--- config.mk ---
export PLATFORM = asap7
export DESIGN_NAME = counter_structural
export DESIGN_NICKNAME = d
export VERILOG_FILES = /design/src/rtl/counter_structural_pkg.sv /design/src/rtl/counter_structural_t_ff.sv /design/src/rtl/counter_structural.sv
export SDC_FILE = /design/constraint.sdc
export NUM_CORES = 1
export LEC_CHECK = 0
export BUFFER_PORTS_ARGS = -buffer_cell BUFx2_ASAP7_75t_R
export CAP_MARGIN = 5
export CORE_AREA = 1 1 5.1 5.3
export CORNER = TC
export DETAILED_ROUTE_END_ITERATION = 16
export DIE_AREA = 0 0 6.1 6.3
export GPL_TIMING_DRIVEN = 0
export HOLD_SLACK_MARGIN = 6.0
export PLACE_DENSITY_LB_ADDON = 0.2
export SLEW_MARGIN = 10
export SYNTH_ARGS = -nofsm -noshare
export SYNTH_HDL_FRONTEND = slang
export SYNTH_SLANG_ARGS = --single-unit
--- constraint.sdc ---
# times in ps, capacitances in fF
create_clock -name clk -period 510 [get_ports clk]
set_clock_uncertainty 5 [all_clocks]
set_input_delay 76.5 -clock clk [delete_from_list [all_inputs] [get_ports clk]]
set_output_delay 76.5 -clock clk [all_outputs]
set_load 5 [all_outputs]
--- src/rtl/counter_structural_pkg.sv ---
// Shared constants for the structural toggle-flop counter.
// Optional terminal-count output is enabled with COUNTER_STRUCTURAL_TC_EN.
package counter_structural_pkg;

   localparam int CNT_WIDTH_DEFAULT = 8;

   // Per-bit reset value; every stage of the chain clears to the same level.
   localparam bit CNT_RESET_VALUE = '0;

endpackage

--- src/rtl/counter_structural_t_ff.sv ---
// Toggle flip-flop with asynchronous active-low clear.
// One instance per bit of counter_structural.
module t_ff
   import counter_structural_pkg::*;
(
   input  logic clk,
   input  logic clear,
   input  logic t,
   output logic q
);

   always_ff @(posedge clk or negedge clear) begin
      if (!clear) begin
         q <= CNT_RESET_VALUE;
      end else begin
         q <= q ^ t;
      end
   end

endmodule

--- src/rtl/counter_structural.sv ---
// Free-running up-counter built from t_ff stages with a synchronous AND carry chain.
// Define COUNTER_STRUCTURAL_TC_EN to add the terminal-count output tc.
module counter_structural
   import counter_structural_pkg::*;
#(
   parameter int WIDTH = CNT_WIDTH_DEFAULT
)
(
   input  logic             clk,
   input  logic             clear,
`ifdef COUNTER_STRUCTURAL_TC_EN
   output logic             tc,
`endif
   output logic [WIDTH-1:0] q
);

   // t_chain[i] is high when every lower bit is 1, i.e. bit i must toggle.
   logic [WIDTH-1:0] t_chain;

   assign t_chain[0] = 1'b1;

   genvar gi;
   generate
      for (gi = 1; gi < WIDTH; gi++) begin : g_carry
         assign t_chain[gi] = t_chain[gi-1] & q[gi-1];
      end

      for (gi = 0; gi < WIDTH; gi++) begin : g_stage
         t_ff u_t_ff (
            .clk   (clk),
            .clear (clear),
            .t     (t_chain[gi]),
            .q     (q[gi])
         );
      end
   endgenerate

`ifdef COUNTER_STRUCTURAL_TC_EN
   assign tc = &q;
`endif

endmodule

==> flow_summary.json, run 1 <==
{
  "run_status": "finished clean",
  "viasPerCell": 3.90,
  "slowest_delay_ps": 75,
  "initialDrtViolationCount": 11,
  "dp.cells": 84,
  "ir_worst_vdd_v": 0.000681,
  "clockBufferDepth": 2,
  "layout.nets": 61,
  "antenna_cells": 0,
  "fmax_mhz": 3820,
  "final_common_cell": "BUFx2",
  "worstPathRequired_ps": 429,
  "dr.pass1.iters": 2,
  "fin_crit_ps": 262,
  "yosysUniqueCellTypes": 12,
  "whs_ps": 29.5,
  "crit_type": "reg -> out",
  "drc_errors": 0,
  "initial_core_util": 0.341,
  "cellLeakagePower_nw": 6.32,
  "die_area_um2": 38.4,
  "die_w_um": 6.10,
  "p_per_area_nw_per_um2": 3350,
  "hold_violations": 0,
  "core_um2": 16.4,
  "stdcell_count": 87,
  "max_slew_margin": 0.848,
  "gr-total-overflow": 0,
  "die-height_um": 6.30,
  "top_regs": "g_stage.u_t_ff.q (8)",
  "ioPinCount": 10,
  "clockRootBuffer": "BUFx2",
  "drv_slew": 0,
  "crit_path_top_delay_cell": "DFFASRHQNx1",
  "cts-htree-levels": 1,
  "place_congestion": 0.496,
  "rows": 15,
  "min_path_type": "in -> async",
  "tns_ps": 0,
  "startpoint_type": "flop",
  "cts_tree": "built",
  "drive_gt1_frac": 0.439,
  "finalSetupViolCount": 0,
  "grt_usage": 0.0299,
  "avgSynthCellArea_um2": 0.147,
  "synth_area_um2": 5.60,
  "worst_pin_slew_ps": 48.5,
  "worst_setup_hold_path_clk_slew_ps": 15,
  "largest-register": "g_stage.u_t_ff.q",
  "ys_seq_elements": 8,
  "route.vias.total": 339,
  "grt_pass1_vias": 343,
  "ctsHoldBuffers": 0,
  "postCtsSetupRepairBufs": 0,
  "grt_max_degree": 9,
  "cts_resized": 0,
  "dp_hpwl_um": 60.3,
  "crit_top_cell": "BUFx2",
  "path_max_fanout": 5,
  "synth-warning-count": 1,
  "portBuffers": 9,
  "ant_nets": 0,
  "maxCapViolCount": 0,
  "finalCritPeriodShare": 0.514,
  "clock_latency_ps": 37,
  "synth_cells": 38,
  "largest_register_ffs": 8,
  "arrival_ps": 181,
  "syn2layout_area_growth_pct": 36.7,
  "cts_sinks": 8,
  "rsz0062_at_grt": "no",
  "cp-end-kind": "output port",
  "wire_per_inst_um": 0.862,
  "path_cells": "INVx1 > BUFx2 > BUFx2",
  "yosysSeqAreaShare": 0.542,
  "routed_wl_um": 75,
  "cts_buffers": 3,
  "mostFrequentLayoutCells": "20 x BUFx2, 8 x INVx1, 8 x DFFASRHQNx1, 8 x TIEHIx1",
  "grt_pass1_wl_um": 132
}
==> stage by stage <==
stage          setup slack [ps]  power, mW  instance area [µm²]  utilization
6_report                    248     0.0256                 7.65        0.467
3_5_place_dp                290     0.0137                 7.44        0.453
4_1_cts                     246     0.0259                 7.65        0.467
2_1_floorplan               303     0.0132                 5.90            -
5_1_grt                     242     0.0268                 7.65        0.467
3_3_place_gp                289     0.0137                 7.44        0.453
==> area by class of cell <==
class	instances	area [µm²]
fillers	110	8.75
flip-flops and latches	8	3.03
multi-input cells	13	1.59
clock buffers	3	0.219
plain buffers	8	0.583
inverters	8	0.350
well taps	30	0.875
tie cells	8	0.350
repair buffers	9	0.656
==> power breakdown <==
part           switching, mW  internal [mW]
Combinational       0.000768       0.000107
Sequential                 0         0.0125
Clock                0.00621        0.00601
==> final timing paths <==
check / startpoint / endpoint / slack [ps] / cells past startpoint
setup reg to reg: g_stage[0].u_t_ff.q$_DFF_PN0_ / g_stage[7].u_t_ff.q$_DFF_PN0_ / 296 / 3
setup / recovery: g_stage[0].u_t_ff.q$_DFF_PN0_ / q[0] / 248 / 3
hold / removal: clear / g_stage[6].u_t_ff.q$_DFF_PN0_ / 30 / 1
min in group clk: g_stage[0].u_t_ff.q$_DFF_PN0_ / g_stage[0].u_t_ff.q$_DFF_PN0_ / 55 / 0
hold reg to reg: g_stage[0].u_t_ff.q$_DFF_PN0_ / g_stage[0].u_t_ff.q$_DFF_PN0_ / 55 / 0
max in group asynchronous: clear / g_stage[0].u_t_ff.q$_DFF_PN0_ / 458 / 1
==> worst max-delay path, delay by kind of cell (launching register included) <==
family,cells,cell delay (ps)
buf+inv,3,67
flops,1,75
==> Yosys cell counts <==
cell type    instances  area share
INVx1                8       0.063
OR3x1                2       0.031
XOR2x2               1       0.029
OAI21x1              1       0.021
XNOR2x2              2       0.057
XNOR2x1              2       0.063
BUFx2                8        0.10
TIEHIx1              1      0.0078
DFFASRHQNx1          8        0.54
AO21x1               1       0.016
OR4x1                2       0.036
AND2x2               2       0.031
==> per-layer routing <==
| layer | GRT usage | vias up | routed length, µm |
|---|---|---|---|
| M7 | 0 | - | 0 |
| M3 | 0.0472 | 12 | 33 |
| M2 | 0.0543 | 188 | 27 |
| M4 | 0.00917 | 8 | 6 |
| M1 | - | 131 | - |
| M5 | 0.0403 | 0 | 8 |
| M6 | 0 | 0 | 0 |
==> logic make-up (layout without fill, tap and decap cells) <==
family	count (synthesis)	count (layout)	synth area share
buffers and inverters	16	28	0.167
xor gates and xnor gates	5	5	0.148
and+or+nand+nor	6	6	0.0990
AOI/OAI and AO/OA	2	2	0.0365
other	1	8	0.00781
DFF	8	8	0.542
(Power assumes the default switching activity.)
==> run 2: changes to the inputs <==
==> constraint.sdc (replaced) <==
# times in ps, capacitances in fF
create_clock -name clk -period 270 [get_ports clk]
set_clock_uncertainty 5 [all_clocks]
set_input_delay 40.5 -clock clk [delete_from_list [all_inputs] [get_ports clk]]
set_output_delay 40.5 -clock clk [all_outputs]
set_load 5 [all_outputs]
==> flow_summary.json, run 2 (synthesis results as in run 1) <==
{
  "run_status": "finished clean",
  "postCtsSetupRepairBufs": 0,
  "arrival_ps": 181,
  "dr.pass1.iters": 2,
  "multi_input_area_um2": 1.59,
  "syn2layout_area_growth_pct": 38.0,
  "drv_slew": 0,
  "ir_worst_vdd_v": 0.00129,
  "fin_crit_ps": 226,
  "drc_errors": 0,
  "route.vias.total": 345,
  "whs_ps": 9.01,
  "dp.cells": 84,
  "worstPathRequired_ps": 225,
  "core_um2": 16.4,
  "die_area_um2": 38.4,
  "nFillCells": 108,
  "pwr-share-seq": 0.486,
  "top_regs": "g_stage.u_t_ff.q (8)",
  "rsz0062_at_grt": "no",
  "maxCapViolCount": 0,
  "r2r_cells": 3,
  "min_path_type": "in -> async",
  "initialDrtViolationCount": 11,
  "grt_usage": 0.0301,
  "path_max_fanout": 5,
  "clockRootBuffer": "BUFx2",
  "max_slew_margin": 0.848,
  "stdcell_count": 88,
  "ant_nets": 0,
  "startpoint_type": "flop",
  "rows": 15,
  "cts_sinks": 8,
  "sw_frac_of_total": 0.272,
  "cp-end-kind": "output port",
  "mostFrequentLayoutCells": "21 x BUFx2, 8 x INVx1, 8 x DFFASRHQNx1, 8 x TIEHIx1",
  "viasPerCell": 3.92,
  "antenna_cells": 0,
  "tns_ps": 0,
  "worst_pin_slew_ps": 48.5,
  "crit_type": "reg -> out",
  "final_common_cell": "BUFx2",
  "die_w_um": 6.10,
  "portBuffers": 9,
  "ioPinCount": 10,
  "p_int_mw": 0.0354,
  "place_congestion": 0.496,
  "grt_pass1_wl_um": 133,
  "ctsHoldBuffers": 1,
  "largest-register": "g_stage.u_t_ff.q",
  "finalCritPeriodShare": 0.837,
  "cts_resized": 0,
  "combinationalPowerShare": 0.039,
  "p_per_area_nw_per_um2": 6290,
  "wire_per_inst_um": 0.864,
  "largest_register_ffs": 8,
  "clock_latency_ps": 37,
  "cts_buffers": 3,
  "fin_util": 0.471,
  "die-height_um": 6.30,
  "grt_pass1_vias": 352,
  "routed_wl_um": 76,
  "grt_max_degree": 9,
  "dp_hpwl_um": 60.3,
  "power_mw": 0.0486,
  "initial_core_util": 0.341,
  "clockBufferDepth": 2,
  "fmax_mhz": 4420,
  "gr-total-overflow": 0,
  "cellLeakagePower_nw": 6.39,
  "cts-htree-levels": 1,
  "cts_tree": "built",
  "drive_gt1_frac": 0.448,
  "finalSetupViolCount": 0,
  "hold_violations": 0,
  "seq_area_um2": 3.03,
  "worst_setup_hold_path_clk_slew_ps": 15,
  "layout.nets": 62,
  "power.net_switching_mw": 0.0132,
  "clkPwrFrac": 0.475
}
run 2: changes by cell type in the layout (fill, tap and decap cells not counted), sizes merged:
cell / delta
BUF: +1
run 2: power groups by stage:
stage                     combinational (mW)  sequential, mW  clock [mW]
after floorplan                     0.000787          0.0242           0
after global placement               0.00164          0.0242           0
after detailed placement             0.00165          0.0242           0
after CTS                            0.00189          0.0236      0.0236
after global routing                 0.00211          0.0236      0.0251
final                                0.00189          0.0236      0.0231
run 2: per-layer routing:
metal	up-vias	GRT usage	wire [µm]
M7	-	0	0
M6	0	0	0
M5	0	0.0403	8
M4	8	0.00917	6
M3	12	0.0472	33
M2	192	0.0553	27
M1	133	-	-
run 2: area by class of cell:
| class | instances | share of cell area |
|---|---|---|
| tap | 30 | 0.113 |
| inverter | 8 | 0.0453 |
| clock buffer | 3 | 0.0283 |
| buffer | 8 | 0.0755 |
| sequential | 8 | 0.392 |
| tie | 8 | 0.0453 |
| timing repair buffer | 10 | 0.0943 |
| multi-input combinational | 13 | 0.206 |
run 2: final timing paths:
| check | from | slack [ps] | to |
|---|---|---|---|
| setup reg to reg | g_stage[0].u_t_ff.q$_DFF_PN0_ | 56 | g_stage[7].u_t_ff.q$_DFF_PN0_ |
| min in group clk | g_stage[0].u_t_ff.q$_DFF_PN0_ | 55 | g_stage[0].u_t_ff.q$_DFF_PN0_ |
| hold reg to reg | g_stage[0].u_t_ff.q$_DFF_PN0_ | 55 | g_stage[0].u_t_ff.q$_DFF_PN0_ |
| setup / recovery | g_stage[0].u_t_ff.q$_DFF_PN0_ | 44 | q[0] |
| max in group asynchronous | clear | 238 | g_stage[5].u_t_ff.q$_DFF_PN0_ |
| hold / removal | clear | 9 | g_stage[6].u_t_ff.q$_DFF_PN0_ |
run 2: metrics by stage:
stage          cell area [µm²]  setup WS, ps
2_1_floorplan             5.90          63.4
3_3_place_gp              7.44          54.3
3_5_place_dp              7.44          53.3
4_1_cts                   7.73          42.2
5_1_grt                   7.73          37.5
6_report                  7.73          44.0
run 2: worst max-delay path, stage by stage, from the launching register on:
cell	delay, ps
DFFASRHQNx1	75
INVx1	20
BUFx2	21
BUFx2	26
==> run 3: changes to the inputs <==
--- a/config.mk
+++ b/config.mk
@@ -5,6 +5,7 @@
 export SDC_FILE = /design/constraint.sdc
 export NUM_CORES = 1
 export LEC_CHECK = 0
+export ABC_AREA = 1
 export BUFFER_PORTS_ARGS = -buffer_cell BUFx2_ASAP7_75t_R
 export CAP_MARGIN = 5
 export CORE_AREA = 1 1 5.1 5.3
==> constraint.sdc (replaced) <==
# times in ps, capacitances in fF
create_clock -name clk -period 230 [get_ports clk]
set_clock_uncertainty 5 [all_clocks]
set_input_delay 34.5 -clock clk [delete_from_list [all_inputs] [get_ports clk]]
set_output_delay 34.5 -clock clk [all_outputs]
set_load 5 [all_outputs]
==> flow_summary.json, run 3 <==
{
  "cts_sinks": 8,
  "p_per_area_nw_per_um2": 6510,
  "ys_seq_elements": 8,
  "path_cells": "INVx8 > BUFx2 > BUFx2",
  "crit_top_cell": "BUFx2",
  "grt_max_degree": 9,
  "final_common_cell": "BUFx2",
  "yosys-top-cells-count": "8 x BUFx2, 8 x DFFASRHQNx1, 6 x XOR2x2",
  "dr.pass1.iters": 2,
  "synth-warning-count": 1,
  "worst_setup_hold_path_clk_slew_ps": 15,
  "fin_crit_ps": 221,
  "grt_pass1_wl_um": 123,
  "synth_top_area_frac": 0.471,
  "layout.nets": 65,
  "cts_resized": 0,
  "clockRootBuffer": "BUFx2",
  "antenna_cells": 0,
  "startpoint_type": "flop",
  "mostFrequentLayoutCells": "22 x BUFx2, 8 x DFFASRHQNx1, 8 x TIEHIx1",
  "die_w_um": 6.10,
  "hold_violations": 0,
  "synth_cells": 40,
  "dp.cells": 86,
  "max_slew_margin": 0.795,
  "maxCapViolCount": 0,
  "synth_area_um2": 6.44,
  "yosysSeqAreaShare": 0.471,
  "finalCritPeriodShare": 0.961,
  "synth_top_cell_by_area": "DFFASRHQNx1",
  "drc_errors": 0,
  "stdcell_count": 91,
  "initialDrtViolationCount": 11,
  "worstPathRequired_ps": 191,
  "cts_tree": "built",
  "post-place-ws_ps": 16.4,
  "avgSynthCellArea_um2": 0.161,
  "path_max_fanout": 2,
  "crit_type": "reg -> out",
  "initial_core_util": 0.393,
  "cp-end-kind": "output port",
  "tns_ps": 0,
  "top_regs": "g_stage.u_t_ff.q (8)",
  "viasPerCell": 3.80,
  "async_flop_share": 1.00,
  "arrival_ps": 181,
  "cts-htree-levels": 1,
  "finalWorstSetupSlack_ps": 9.01,
  "rows": 15,
  "gr-total-overflow": 0,
  "grt_pass1_vias": 323,
  "nFillCells": 110,
  "finalSetupViolCount": 0,
  "clock_latency_ps": 37,
  "portBuffers": 9,
  "dp_hpwl_um": 62,
  "crit_path_top_delay_cell": "DFFASRHQNx1",
  "core_um2": 16.4,
  "synth_area_leaders": "DFFASRHQNx1 47%, XOR2x2 15%, BUFx2 9.0%",
  "cts_buffers": 3,
  "yosysUniqueCellTypes": 14,
  "ioPinCount": 10,
  "wire_per_inst_um": 0.791,
  "syn2layout_area_growth_pct": 34.2,
  "slowest_delay_ps": 84,
  "rsz0062_at_grt": "no",
  "routed_wl_um": 72,
  "worst_pin_slew_ps": 65.5,
  "synth-main-ff-cell": "DFFASRHQNx1",
  "drv_slew": 0,
  "largest-register": "g_stage.u_t_ff.q",
  "ir_worst_vdd_v": 0.00140,
  "die_area_um2": 38.4,
  "place_congestion": 0.475,
  "grt_usage": 0.0276,
  "whs_ps": 19.0,
  "route.vias.total": 346,
  "cellLeakagePower_nw": 7.45,
  "clockBufferDepth": 2,
  "run_status": "finished clean",
  "fmax_mhz": 4530,
  "ant_nets": 0,
  "largest_register_ffs": 8,
  "min_path_type": "in -> async",
  "die-height_um": 6.30,
  "drive_gt1_frac": 0.574
}
==> run 3: final cells by class <==
cell class / count / area, µm² / area share
repair buffers: 11 / 0.802 / 0.0927
multi-input cells: 15 / 2.30 / 0.266
plain buffers: 8 / 0.583 / 0.0675
inverters: 8 / 0.481 / 0.0556
clock buffers: 3 / 0.219 / 0.0253
well taps: 30 / 0.875 / 0.101
flip-flops and latches: 8 / 3.03 / 0.351
tie cells: 8 / 0.350 / 0.0405
==> run 3: report_power, final <==
part	switching, mW	leakage (nW)	internal (mW)
Clock	0.0128	0.205	0.0133
Sequential	0	1.35	0.0278
Combinational	0.00181	5.90	0.000668
==> run 3: per-stage QoR <==
step                      cell area [µm²]  power, mW   util
after floorplan                      6.75     0.0293      -
after CTS                            8.65     0.0573  0.527
after global placement               8.28     0.0303  0.505
after detailed placement             8.28     0.0303  0.505
final                                8.65     0.0563  0.527
after global routing                 8.65     0.0590  0.527
==> run 3: routing by layer <==
layer / track usage / wire length, µm / vias up
M1: - / - / 140
M2: 0.0532 / 28 / 181
M3: 0.0407 / 30 / 15
M4: 0.0264 / 8 / 10
M5: 0.0207 / 5 / 0
M6: 0 / 0 / 0
M7: 0 / 0 / -
==> run 3: critical path, delay by kind of cell (launching register included) <==
family / cells / cell delay (ps)
buf+inv: 3 / 60
flops: 1 / 84
==> run 3: kinds of logic (layout without fill, tap and decap cells) <==
logic type / after synthesis / count (layout) / synth area share
other: 1 / 8 / 0.00679
AOI/OAI and AO/OA: 1 / 1 / 0.0181
buffers and inverters: 16 / 30 / 0.165
xor gates and xnor gates: 6 / 6 / 0.149
and+or+nand+nor: 8 / 8 / 0.190
DFF: 8 / 8 / 0.471
==> run 3: final timing paths <==
check,from,endpoint,slack (ps),cells after the start
setup / recovery,g_stage[3].u_t_ff.q$_DFF_PN0_,q[3],9,3
hold / removal,clear,g_stage[3].u_t_ff.q$_DFF_PN0_,19,3
setup reg to reg,g_stage[0].u_t_ff.q$_DFF_PN0_,g_stage[6].u_t_ff.q$_DFF_PN0_,14,4
hold reg to reg,g_stage[0].u_t_ff.q$_DFF_PN0_,g_stage[0].u_t_ff.q$_DFF_PN0_,58,0
max in group asynchronous,clear,g_stage[6].u_t_ff.q$_DFF_PN0_,187,3
min in group clk,g_stage[0].u_t_ff.q$_DFF_PN0_,g_stage[0].u_t_ff.q$_DFF_PN0_,58,0
==> run 3: timing repair <==
| action | in CTS | in global routing |
|---|---|---|
| hold buffers | 2 | 0 |
| endpoints found under the hold margin | 8 | 0 |
| setup buffers | 0 | 0 |
